==> src/rtl/pattern_seq_detector.sv <==
// Serial MSB-first pattern detector with a loadable target pattern, selectable
// overlapping/non-overlapping matching, and a saturating match counter.
module pattern_seq_detector #(
   parameter int PAT_W = 4,
   parameter int CNT_W = 8
) (
   input  logic             Clk,
   input  logic             rst,
   input  logic             Sequence,
   input  logic             Valid,
   input  logic [PAT_W-1:0] Pattern,
   input  logic             Load,
   input  logic             Overlap,
   input  logic             Clear_Cnt,
   output logic             Detected,
   output logic [CNT_W-1:0] Match_Count
);

   localparam int                FILL_W  = $clog2(PAT_W + 1);
   localparam logic [FILL_W-1:0] FULL    = FILL_W'(PAT_W);
   localparam logic [CNT_W-1:0]  CNT_MAX = '1;

   logic [PAT_W-1:0]  history, hist_nxt, pat_reg;
   logic [FILL_W-1:0] fill, fill_nxt;
   logic              accept, match;

   // Load takes priority over a coincident sample, which is dropped.
   always_comb begin
      accept   = Valid & ~Load;
      hist_nxt = {history[PAT_W-2:0], Sequence};
      fill_nxt = (fill == FULL) ? FULL : fill + 1'b1;
      match    = accept && (fill_nxt == FULL) && (hist_nxt == pat_reg);
   end

   always_ff @(posedge Clk or posedge rst) begin
      if (rst) begin
         history     <= '0;
         fill        <= '0;
         pat_reg     <= '0;
         Detected    <= 1'b0;
         Match_Count <= '0;
      end else begin
         Detected <= match;
         if (Load) begin
            pat_reg <= Pattern;
            history <= '0;
            fill    <= '0;
         end else if (accept) begin
            history <= hist_nxt;
            // Non-overlapping mode restarts the fill so a fresh full window is needed.
            fill    <= (match && !Overlap) ? '0 : fill_nxt;
         end
         if (Clear_Cnt)
            Match_Count <= '0;
         else if (match && (Match_Count != CNT_MAX))
            Match_Count <= Match_Count + 1'b1;
      end
   end

endmodule

==> config.mk <==
export PLATFORM = ihp-sg13g2
export DESIGN_NAME = pattern_seq_detector
export DESIGN_NICKNAME = d
export VERILOG_FILES = /design/src/rtl/pattern_seq_detector.sv
export SDC_FILE = /design/constraint.sdc
export NUM_CORES = 1
export LEC_CHECK = 0
export BUFFER_PORTS_ARGS = -buffer_cell sg13g2_buf_2
export CORE_AREA = 20 20 83 86
export CTS_CLUSTER_SIZE = 6
export DETAILED_ROUTE_END_ITERATION = 8
export DIE_AREA = 0 0 103 106
export HOLD_SLACK_MARGIN = 0.03
export PLACE_DENSITY_LB_ADDON = 0.08
export SYNTH_ARGS = -nofsm -noshare
export SYNTH_HDL_FRONTEND = slang
export SYNTH_SLANG_ARGS = --single-unit
==> constraint.sdc <==
create_clock -name Clk -period 1.4 [get_ports Clk]
set_clock_uncertainty 0.2 [all_clocks]
set_input_delay 0.21 -clock Clk [delete_from_list [all_inputs] [get_ports Clk]]
set_output_delay 0.21 -clock Clk [all_outputs]
set_load 0.02 [all_outputs]
**Word-level counts from Yosys, hierarchy flattened**

Cells that the tools add are included.

- Register bits: 19
- Latch bits: 0
- RAM bits: 0
- Bits in read-only memories: 0
- Input bits: 11
- Output and inout port bits: 9
- Logic and storage cells: 28
- Memories: 0

- Add/sub/neg operators: 2
- $mul: 0
- Div/mod/pow operators: 0
- Magnitude comparators: 0
- Equal/unequal tests: 4
- Shift operators: 0
- Multiplexer cells: 8
- Bitwise logic cells: 2
- Reductions and logical operators: 7

Operators with widths:

| operator | number |
|---|---|
| two-way mux 3 bit | 6 |
| two-way mux 8 bit | 2 |
| adder 8 x 1 -> 8 bit, second input constant | 1 |
| != test 8 bit, second input constant | 1 |
| equality test 3 bit, second input constant | 2 |
| equality test 4 bit | 1 |
| logical AND 1 bit | 4 |
| nonzero test 2 bit | 2 |
| adder 3 x 1 -> 3 bit, second input constant | 1 |
| bitwise AND 1 bit | 1 |
| zero test 1 bit | 1 |
| NOT 1 bit | 1 |

**Logic depth before layout (Yosys ltp)**

Gate-level depths: netlist of the first run.

- Word-level depth: 9
- Gate-level depth with buffers: 6
- Mapped depth without buffers: 5

**Least setup slack after synthesis of the first run**

No wires, ideal clock.

- Path kind: register -> register
- From: register Match_Count[1]
- To: register Match_Count[6]
- Setup time: 0.122 ns
- Arrival: 0.930 ns
- Data required time: 1.078 ns
- Slack: 0.148 ns
- Cell stages (with the launch flop): 6
- Buffers on the path: 0
- Clock period less this slack: 1.252 ns
- Cells stage by stage: dfrbpq_1 -> nand3_1 -> nor2_1 -> nand3_1 -> nor4_2 -> mux2_1

- Word-level cells in the longest chain between the ends: 3
- Elaborated cells on any way between the ends: 6
- Those cells by class: add/sub (1); eq/ne (1); mux (2); reduce/logical (2)

Ends and longest elaborated chain:

| element | line | RTL |
|---|---|---|
| start: declaration | 16 | `output logic [CNT_W-1:0] Match_Count` |
| start signal: assignment | 56 | `Match_Count <= Match_Count + 1'b1;` |
| adder 8 x 1 -> 8 bit or != test 8 bit (tied branches) | 56, 55 |  |
| two-way mux 8 bit or logical AND 1 bit (tied branches) | 55 | `else if (match && (Match_Count != CNT_MAX))` |
| two-way mux 8 bit or nonzero test 2 bit (tied branches) | - |  |

Parallel ways exist; a longest one is shown, timed or not. The select of a mux whose other input is x is not followed.
A chain may end at the register's enable or synchronous reset.

**Worst setup path in the final report of the first run**

- From: register history[0]
- To: register Match_Count[4]

- Word-level cells in the longest chain between the ends: 4

Ends and longest elaborated chain:

| element | line | RTL |
|---|---|---|
| start: declaration | 23 | `logic [PAT_W-1:0] history, hist_nxt, pat_reg;` |
| start signal: assignment | 49 | `history <= hist_nxt;` |
| equality test 4 bit | 32 | `match = accept && (fill_nxt == FULL) && (hist_nxt == pat_reg);` |
| logical AND 1 bit | 32 |  |
| logical AND 1 bit | 55 |  |
| nonzero test 2 bit (no source line) | - |  |

Every way passes these cells.

==> out/qor.csv, run 1 <==
stage;metric;value;unit
worst_setup_path;WS Path Type;reg -> reg;
detailed_routing;Starting DRT DRC Count;27;
placed_design;RD Place Congestion;0.4733;
die;Die ar.;10920;um^2
worst_setup_path;worst flop-to-flop path startpoint;history[0]$_DFFE_PP0P_;
finish;share of cells above drive strength 1;0.2778;
worst_setup_path;most used cell, CP;nor4_2;
timing;final setup vio count;0;
timing;Slew headroom;0.9260;
timing;Hold Vio Cnt, Final;0;
synth;cell taking the most area after synthesis;dfrbpq_1;
worst_hold_path;hold_sp;Valid;
placed_design;dpl ws;0.06176;ns
clock_network;clock net sink count;19;
synth;Commonest cells post-synth;dfrbpq_1, nor2_1, mux2_1;
global_route;Tot GR Track Use;0.04287;
detailed_routing;drt total wl;2.977;mm
die;io pins;20;
synth;Post-Syn Area;1885;um^2
die;Die Span Y;106;um
clock_network;CTS clk-pin slew, worst paths;0.06;ns
detailed_routing;antenna-violating nets left;0;
finish;fill count;207;
die;TAP cells;0;
synth;library cells used by synthesis;24;
global_route;grt total ovfl;0;
synth;Synth top area share;0.4937;
synth;Most used DFF post-synth;dfrbpq_1;
worst_setup_path;CP peak stage delay;0.21;ns
detailed_routing;TritonRoute pass-1 iters;4;
worst_setup_path;worst endpoint required time;1.27;ns
placed_design;buffers added on ports;19;
timing;max-fanout violation count;0;
die;Initial Utilization;0.4995;
placed_design;placed instance count;128;
timing;worst setup margin;0.08919;ns
timing;Final min period;1.311;ns
worst_setup_path;CP Launch Type;flop;
power_and_ir_drop;Leakage Power;103.3;nW
synth;sequential fraction of the synthesis area;0.4937;
timing;Fin Hold WS;0.04441;ns
clock_network;CTS tree;done;
synth;synth warn;1;
global_route;first-pass GRT wire length;5.083;mm
worst_setup_path;crit path DAT;1.18;ns
synth;Synth area leaders;dfrbpq_1, mux2_1, nor4_2;
finish;max reg flops;8;
detailed_routing;vias per std cell;5.326;
worst_setup_path;CP Launch Point;history[0]$_DFFE_PP0P_;
global_route;initial antenna violation count;0;
finish;n_diodes;0;
worst_setup_path;Crit-path slowest cell;dfrbpq_1;
detailed_routing;WL/cell;20.67;um
die;row count;16;
timing;worst slew pin tran;0.1855;ns
finish;Area Overhead vs Synth;22.81;%
worst_setup_path;Worst setup EP type;flop;
timing;setup_tns;0;ns
timing;unrepaired setup endpoints after global routing;false;
placed_design;dpl hpwl;2.235;mm
synth;Synth Register Bits;19;
clock_network;Clk Latency, worst-skew pair;0.19;ns
synth;Mapped Cells;102;
synth;Synth Area per Inst;18.48;um^2
clock_network;CTS root buffer;buf_2;
detailed_routing;number of remaining DRC errors;0;
finish;fin nets;156;
clock_network;H-tree depth;2;
worst_hold_path;worst hold path type;in -> reg;
global_route;number of global-route vias before repair;866;
synth;count leader, synth;dfrbpq_1;
synth;syn nets;113;
clock_network;Max clock buf depth;2;
power_and_ir_drop;Worst VDD drop;3.317;mV
timing;Max Slew Vio Count;0;
clock_network;CTS buffer count;5;
die;Core Box Area;3774;um^2
timing;crit share post-route;0.9363;
worst_setup_path;CP cell instances;xor2_1 -> nor4_2 -> nand2b_2 -> buf_2 -> nor4_2 -> mux2_1;
die;Die W;103;um
status;status;finished, final reports clean;
timing;Max Fclk;762.9;MHz
finish;Post-Layout Cell Count;144;
job;Max Cap Viol;0;
power_and_ir_drop;PwrDens;443.5;nW/um^2
detailed_routing;Vias;767;
global_route;largest net degree at the start of global routing;9;
worst_setup_path;worst-path maximum fanout;5;
## cells by family after synthesis
kind of cell | synth area share
AO/OA/AOI/OAI | 0.03369
buffers and inverters | 0.04909
AND/OR/NAND/NOR | 0.2637
multiplexers | 0.1059
flip-flops | 0.4937
XOR/XNOR | 0.05390
## layout by cell type (no fill, tap or decap), drive strengths merged, types with 5 or more instances in the layout
cell type    instances
mux2                11
nor2b                6
a21oi                5
inv                  7
nor4                 6
nand2                9
dlygate4sd3          9
buf                 36
nor2                14
dfrbpq              19
## final cells by class
class                   instances  area, um^2  share of cell area
flip-flops and latches         19       932.6              0.4028
clock inverters                 1       5.443            0.002351
multi-input cells              73       861.8              0.3723
inverters                       6       32.66             0.01411
clock buffers                   5       45.36             0.01959
repair buffers                 40       437.3              0.1889
## worst max-delay path, delay by kind of cell, from the launching register on
family                    cells  cell delay (ns)
xor gates and xnor gates      1             0.11
buffers and inverters         1             0.11
DFF                           1             0.21
muxes                         1             0.18
and+or+nand+nor               3             0.38
## per-stage QoR
| stage | instance area [um^2] | power [mW] | util |
|---|---|---|---|
| 2_1_floorplan | 1885 | 0.8116 | - |
| 3_3_place_gp | 2090 | 0.8342 | 0.5538 |
| 3_5_place_dp | 2090 | 0.8350 | 0.5538 |
| 4_1_cts | 2288 | 1.030 | 0.6063 |
| 5_1_grt | 2315 | 1.066 | 0.6135 |
| 6_report | 2315 | 1.027 | 0.6135 |
## worst paths after layout
kind / endpoint / slack, ns / cells after the start
min in group asynchronous: pat_reg[0]$_DFFE_PP0P_ / 0.16 / 2
max in group asynchronous: Match_Count[4]$_DFFE_PP0P_ / 0.65 / 3
setup reg to reg: Match_Count[4]$_DFFE_PP0P_ / 0.09 / 6
setup / recovery: Match_Count[4]$_DFFE_PP0P_ / 0.09 / 6
hold / removal: history[2]$_DFFE_PP0P_ / 0.04 / 3
hold reg to reg: Match_Count[7]$_DFFE_PP0P_ / 0.11 / 2
## power breakdown
| part | internal [mW] | switching [mW] |
|---|---|---|
| registers | 0.748 | 0.00973 |
| clock network | 0.0731 | 0.113 |
| logic | 0.0481 | 0.0344 |
## per-layer routing
layer	wire length (um)	track usage	vias to the layer above
Metal3	1277	0.06781	6
Metal2	1682	0.1099	320
Metal5	0	0	-
Metal1	-	-	441
Metal4	17	0	0
## what timing repair did
action / 4_1_cts / 5_1_grt
hold buffers: 9 / 0
resized for setup: 0 / 3
setup buffers: 0 / 1
endpoints found under the setup margin: 0 / 7
hold endpoints to repair: 8 / 0
Power figures use the tool's default switching activity.
==> inputs of run 2 (changes only) <==
clock period = 1.3 ns   (was 1.4 ns; I/O delays follow)
==> run 2 against run 1 <==
- the run now ends with setup timing unresolved
- critical path depth did not move
- via count is 8.1% higher
- first-iteration DRC count decreased by 26%
==> out/qor.csv, run 2 (synthesis results as in run 1) <==
stage;metric;value;unit;change
global_route;number of global-route vias before repair;832;;was 866
detailed_routing;TritonRoute pass-1 iters;4;;unchanged
detailed_routing;drt total wl;3.314;mm;was 2.977 mm
power_and_ir_drop;combinational power share;0.086;;was 0.080
worst_setup_path;CP Launch Type;flop;;unchanged
status;failing checks;setup timing;;
detailed_routing;WL/cell;20.97;um;was 20.67 um
global_route;first-pass GRT wire length;5.155;mm;was 5.083 mm
clock_network;CTS clk-pin slew, worst paths;0.06;ns;about the same
die;Initial Utilization;0.4995;;unchanged
global_route;initial antenna violation count;0;;unchanged
worst_setup_path;worst endpoint required time;1.16;ns;was 1.27 ns
job;Max Cap Viol;0;;unchanged
timing;Final min period;1.314;ns;was 1.311 ns
timing;unrepaired setup endpoints after global routing;true;;was false
detailed_routing;vias per std cell;5.247;;was 5.326
die;row count;16;;unchanged
clock_network;Max clock buf depth;2;;unchanged
detailed_routing;antenna-violating nets left;0;;unchanged
placed_design;buffers added on ports;19;;unchanged
timing;final setup vio count;4;;was 0
detailed_routing;Routed Metal2 length;1.840;mm;was 1.682 mm
finish;Area Overhead vs Synth;28.01;%;was 22.81%
worst_hold_path;worst hold path type;in -> reg;;unchanged
power_and_ir_drop;PwrDens;461.5;nW/um^2;was 443.5 nW/um^2
clock_network;H-tree depth;2;;unchanged
power_and_ir_drop;Psw;0.1726;mW;was 0.1574 mW
die;Core Box Area;3774;um^2;unchanged
die;Die W;103;um;unchanged
global_route;largest net degree at the start of global routing;9;;unchanged
die;Die ar.;10920;um^2;unchanged
timing;Hold Vio Cnt, Final;0;;unchanged
power_and_ir_drop;switching share of power;0.1550;;was 0.1533
detailed_routing;Starting DRT DRC Count;20;;was 27
timing;worst slew pin tran;0.1838;ns;was 0.1855 ns
global_route;Tot GR Track Use;0.04422;;was 0.04287
worst_setup_path;Worst setup EP type;flop;;unchanged
detailed_routing;WL Metal3;1.403;mm;was 1.277 mm
worst_setup_path;worst-path maximum fanout;7;;was 5
clock_network;CTS tree;done;;unchanged
clock_network;CTS buffer count;5;;unchanged
detailed_routing;number of remaining DRC errors;0;;unchanged
power_and_ir_drop;Tot Pwr;1.114;mW;was 1.027 mW
timing;worst setup margin;-0.01378;ns;was 0.08919 ns
timing;Max Fclk;761.2;MHz;was 762.9 MHz
power_and_ir_drop;clock power share;0.179;;was 0.182
finish;share of cells above drive strength 1;0.2848;;was 0.2778
timing;Max Slew Vio Count;0;;unchanged
timing;Fin Hold WS;0.07554;ns;was 0.04441 ns
finish;n_diodes;0;;unchanged
detailed_routing;Vias;829;;was 767
worst_setup_path;crit path DAT;1.18;ns;about the same
timing;crit share post-route;1.011;;was 0.9363
die;Die Span Y;106;um;unchanged
die;io pins;20;;unchanged
placed_design;RD Place Congestion;0.4732;;was 0.4733
finish;max reg flops;8;;unchanged
clock_network;CTS root buffer;buf_2;;unchanged
timing;max-fanout violation count;0;;unchanged
clock_network;clock net sink count;19;;unchanged
global_route;grt total ovfl;0;;unchanged
worst_setup_path;WS Path Type;reg -> reg;;unchanged
status;status;finished, violations left;;was finished, final reports clean
power_and_ir_drop;Flop pwr share;0.734;;was 0.738
finish;commonest non-fill, non-tap cell in the layout;buf_2;;unchanged
finish;fin nets;170;;was 156
die;TAP cells;0;;unchanged
placed_design;placed instance count;138;;was 128
timing;Slew headroom;0.9267;;was 0.9260
detailed_routing;Metal4 WL;70;um;was 17 um
placed_design;dpl hpwl;2.476;mm;was 2.235 mm
clock_network;Clk Latency, worst-skew pair;0.19;ns;about the same
finish;most frequent cells in the layout;buf_2, buf_1, dfrbpq_1, nor2_1, mux2_1;;was buf_2, dfrbpq_1, nor2_1
finish;Post-Layout Cell Count;158;;was 144
power_and_ir_drop;Int Pwr;0.9409;mW;was 0.8694 mW
power_and_ir_drop;Leakage Power;96.33;nW;was 103.3 nW
power_and_ir_drop;Worst VDD drop;3.099;mV;was 3.317 mV
-- run 2: worst paths after layout --
kind                       slack [ns]  cells after the start                   start                    endpoint
min in group asynchronous        0.11                      2                     rst      history[0]$_DFFE_PP0P_
min                              0.08                      3                    Load         fill[1]$_DFFE_PP0P_
max reg2reg                     -0.01                      6  pat_reg[1]$_DFFE_PP0P_  Match_Count[6]$_DFFE_PP0P_
max                             -0.01                      6  pat_reg[1]$_DFFE_PP0P_  Match_Count[6]$_DFFE_PP0P_
max in group asynchronous        0.58                      3                     rst  Match_Count[5]$_DFFE_PP0P_
min reg2reg                      0.12                      2  history[1]$_DFFE_PP0P_      history[2]$_DFFE_PP0P_
-- run 2: power groups by stage --
stage          registers, mW  clock network [mW]  logic (mW)
3_3_place_gp           0.826                   0      0.0776
6_report               0.818               0.200      0.0960
4_1_cts                0.815               0.205      0.0950
3_5_place_dp           0.827                   0      0.0790
2_1_floorplan          0.826                   0      0.0482
5_1_grt                0.817               0.230       0.105
-- run 2: worst max-delay path: stages, from the launching register on --
cell and delay (ns):
dfrbpq_2 0.20, xor2_1 0.11, nor4_2 0.17, nand2b_2 0.09
buf_8 0.10, nor4_2 0.14, mux2_1 0.18
-- run 2: through the flow --
stage	setup WS [ns]	setup TNS [ns]	instance area, um^2	utilization
2_1_floorplan	0.04784	0	1885	-
3_3_place_gp	-0.04642	-0.2120	2161	0.5726
3_5_place_dp	-0.07166	-0.4129	2161	0.5726
4_1_cts	-0.003820	-0.003820	2391	0.6337
5_1_grt	-0.08466	-0.5446	2413	0.6394
6_report	-0.01378	-0.02754	2413	0.6394
-- run 2: routing by layer --
metal / part of all wire / up-vias / GRT usage
Metal5: 0 / - / 0
Metal4: 0.021 / 0 / 0
Metal3: 0.42 / 12 / 0.06748
Metal2: 0.56 / 345 / 0.1168
Metal1: - / 472 / -
-- run 2: layout make-up --
cell class	count	area, um^2
repair buffers	54	518.9
flip-flops and latches	19	941.7
clock inverters	1	5.443
fillers	208	1361
clock buffers	5	45.36
inverters	6	32.66
multi-input cells	73	869.1
-- run 2: what timing repair did --
action | CTS | global route
resized for setup | 3 | 5
setup buffers | 6 | 1
pin swaps | 7 | 4
setup endpoints to repair | 9 | 9
hold endpoints to repair | 7 | 0
hold buffers | 7 | 0
==> inputs of run 3 (changes only) <==
CELL_PAD_IN_SITES_DETAIL_PLACEMENT = 0   (was default)
CELL_PAD_IN_SITES_GLOBAL_PLACEMENT = 2   (was default)
CORE_AREA = default   (was 20 20 83 86)
CORE_MARGIN = 20   (was default)
CORE_UTILIZATION = 37   (was default)
DIE_AREA = default   (was 0 0 103 106)
PLACE_DENSITY_LB_ADDON = 0.1   (was 0.08)
==> run 3 against run 2 <==
- the run now ends clean
- non-clock buffer count fell by 10
- hold slack got worse by 0.041 ns
- flip-flop and latch count did not move
- utilization fell by 15 points
- sequential power rose by 0.6%
- count of clock-buffer cells in the layout did not move
- global-route usage fell by 0.66 points
- largest power group unchanged
==> out/qor.csv, run 3 (synthesis results as in run 1) <==
stage;metric;value;unit;change
finish;share of cells above drive strength 1;0.3176;;was 0.2848
timing;Max Slew Vio Count;0;;unchanged
detailed_routing;TritonRoute pass-1 iters;4;;unchanged
die;io pins;20;;unchanged
die;Die ar.;12410;um^2;was 10920 um^2
clock_network;clock net sink count;19;;unchanged
timing;Final min period;1.291;ns;was 1.314 ns
worst_setup_path;worst endpoint required time;1.16;ns;about the same
finish;commonest non-fill, non-tap cell in the layout;buf_2;;unchanged
power_and_ir_drop;Int Pwr;1.006;mW;was 0.9409 mW
clock_network;CTS tree;done;;unchanged
placed_design;buffers added on ports;19;;unchanged
worst_setup_path;WS Path Type;reg -> reg;;unchanged
power_and_ir_drop;PwrDens;497.9;nW/um^2;was 461.5 nW/um^2
timing;max-fanout violation count;0;;unchanged
power_and_ir_drop;Flop pwr share;0.695;;was 0.734
power_and_ir_drop;combinational power share;0.074;;was 0.086
status;status;finished, final reports clean;;was finished, violations left
worst_hold_path;worst hold path type;in -> reg;;unchanged
finish;max reg flops;8;;unchanged
finish;n_diodes;0;;unchanged
finish;fin nets;160;;was 170
worst_setup_path;worst-path maximum fanout;8;;was 7
clock_network;CTS buffer count;5;;unchanged
clock_network;post-CTS setup buffer count;0;;was 6
clock_network;Clk Latency, worst-skew pair;0.19;ns;about the same
placed_design;dpl hpwl;2.453;mm;was 2.476 mm
detailed_routing;number of remaining DRC errors;0;;unchanged
timing;unrepaired setup endpoints after global routing;true;;unchanged
die;row count;18;;was 16
timing;Max Fclk;774.6;MHz;was 761.2 MHz
global_route;Tot GR Track Use;0.03761;;was 0.04422
die;Initial Utilization;0.3900;;was 0.4995
finish;Seq. cell area;943.5;um^2;was 941.7 um^2
timing;final setup vio count;0;;was 4
global_route;largest net degree at the start of global routing;9;;unchanged
clock_network;H-tree depth;2;;unchanged
global_route;initial antenna violation count;0;;unchanged
finish;Area Overhead vs Synth;26.08;%;was 28.01%
die;Core Box Area;4834;um^2;was 3774 um^2
timing;crit share post-route;0.9931;;was 1.011
timing;Fin Hold WS;0.03426;ns;was 0.07554 ns
power_and_ir_drop;clock power share;0.231;;was 0.179
global_route;first-pass GRT wire length;5.112;mm;was 5.155 mm
power_and_ir_drop;Leakage Power;164.0;nW;was 96.33 nW
timing;worst slew pin tran;0.2034;ns;was 0.1838 ns
detailed_routing;Routed Metal2 length;1.723;mm;was 1.840 mm
die;Die W;111.4;um;was 103 um
detailed_routing;drt total wl;3.118;mm;was 3.314 mm
power_and_ir_drop;Psw;0.1774;mW;was 0.1726 mW
global_route;number of global-route vias before repair;857;;was 832
clock_network;Max clock buf depth;2;;unchanged
timing;Hold Vio Cnt, Final;0;;unchanged
worst_setup_path;crit path DAT;1.16;ns;was 1.18 ns
detailed_routing;Vias;791;;was 829
detailed_routing;WL/cell;21.07;um;was 20.97 um
finish;most frequent cells in the layout;buf_2, buf_1, nor2_1;;was buf_2, buf_1, dfrbpq_1, nor2_1, mux2_1
detailed_routing;Metal4 WL;2;um;was 70 um
detailed_routing;Starting DRT DRC Count;24;;was 20
power_and_ir_drop;Worst VDD drop;7.136;mV;was 3.099 mV
worst_setup_path;Worst setup EP type;flop;;unchanged
clock_network;CTS root buffer;buf_4;;was buf_2
finish;fin util;0.4917;;was 0.6394
power_and_ir_drop;Tot Pwr;1.184;mW;was 1.114 mW
die;TAP cells;0;;unchanged
detailed_routing;antenna-violating nets left;0;;unchanged
finish;fill count;297;;was 208
timing;Slew headroom;0.9189;;was 0.9267
detailed_routing;vias per std cell;5.345;;was 5.247
detailed_routing;WL Metal3;1.392;mm;was 1.403 mm
worst_setup_path;internal reg-to-reg setup slack;0.009;ns;was -0.01 ns
finish;Multi-input gate area;870.9;um^2;was 869.1 um^2
clock_network;CTS clk-pin slew, worst paths;0.04;ns;was 0.06 ns
power_and_ir_drop;switching share of power;0.1499;;was 0.1550
job;Max Cap Viol;0;;unchanged
placed_design;RD Place Congestion;0.4769;;was 0.4732
die;Die Span Y;111.4;um;was 106 um
global_route;grt total ovfl;0;;unchanged
worst_setup_path;CP Launch Type;flop;;unchanged
-- run 3: cell count changes in the layout (fill, tap and decap cells not counted) --
cell,before,now
a21oi_2,0,1
dfrbpq_2,6,7
buf_8,1,2
buf_1,23,14
a21oi_1,5,4
buf_4,1,6
dfrbpq_1,13,12
buf_2,27,21
dlygate4sd3_1,7,6
nor2b_1,6,5
nor3_2,1,0
nor2b_2,0,1
nor3_1,3,4
-- run 3: worst max-delay path: stages, from the launching register on --
cell and delay, ns:
dfrbpq_2 0.19, xor2_1 0.11, nor4_2 0.16, nand2b_2 0.08, buf_8 0.10, nor4_2 0.15, mux2_1 0.18
-- run 3: layout make-up --
cell class / count / area share
sequential: 19 / 0.3969
multi-input combinational: 73 / 0.3664
timing repair buffer: 44 / 0.1901
clock buffer: 5 / 0.03053
inverter: 6 / 0.01374
clock inverter: 1 / 0.002290
-- run 3: per-stage QoR --
stage	instance area, um^2	setup TNS [ns]	setup WS, ns	cells
2_1_floorplan	1885	0	0.04784	102
3_3_place_gp	2163	-0.02460	-0.01471	136
3_5_place_dp	2163	-0.04539	-0.02155	136
4_1_cts	2361	0	0.0002989	148
5_1_grt	2377	-0.1032	-0.03753	148
6_report	2377	0	0.008976	148
-- run 3: worst paths after layout --
kind                                         endpoint                   start  depth (start not counted)
setup / recovery           Match_Count[4]$_DFFE_PP0P_  history[0]$_DFFE_PP0P_                          6
hold / removal                    fill[2]$_DFFE_PP0P_                 Overlap                          3
setup reg to reg           Match_Count[4]$_DFFE_PP0P_  history[0]$_DFFE_PP0P_                          6
hold reg to reg                history[2]$_DFFE_PP0P_  history[1]$_DFFE_PP0P_                          2
max in group asynchronous  Match_Count[4]$_DFFE_PP0P_                     rst                          3
min in group asynchronous         fill[0]$_DFFE_PP0P_                     rst                          2
-- run 3: timing repair --
item                                   CTS  global route
setup endpoints to repair                7             8
pin swaps                                2             7
endpoints found under the hold margin    6             0
hold buffers                             6             0
resized for setup                        4             7
-- run 3: power by group through the flow --
stage / Combinational (mW) / Clock [mW] / Sequential, mW
global placement: 0.0759 / 0 / 0.827
global route: 0.0968 / 0.302 / 0.823
floorplan: 0.0482 / 0 / 0.826
CTS: 0.0885 / 0.282 / 0.819
detailed placement: 0.0766 / 0 / 0.827
finish: 0.0870 / 0.274 / 0.823
-- run 3: per-layer routing --
metal	vias to the layer above	share of wire	GRT usage
Metal5	-	0	0
Metal4	0	0.00064	0
Metal3	2	0.45	0.06104
Metal2	335	0.55	0.09355
Metal1	454	-	-
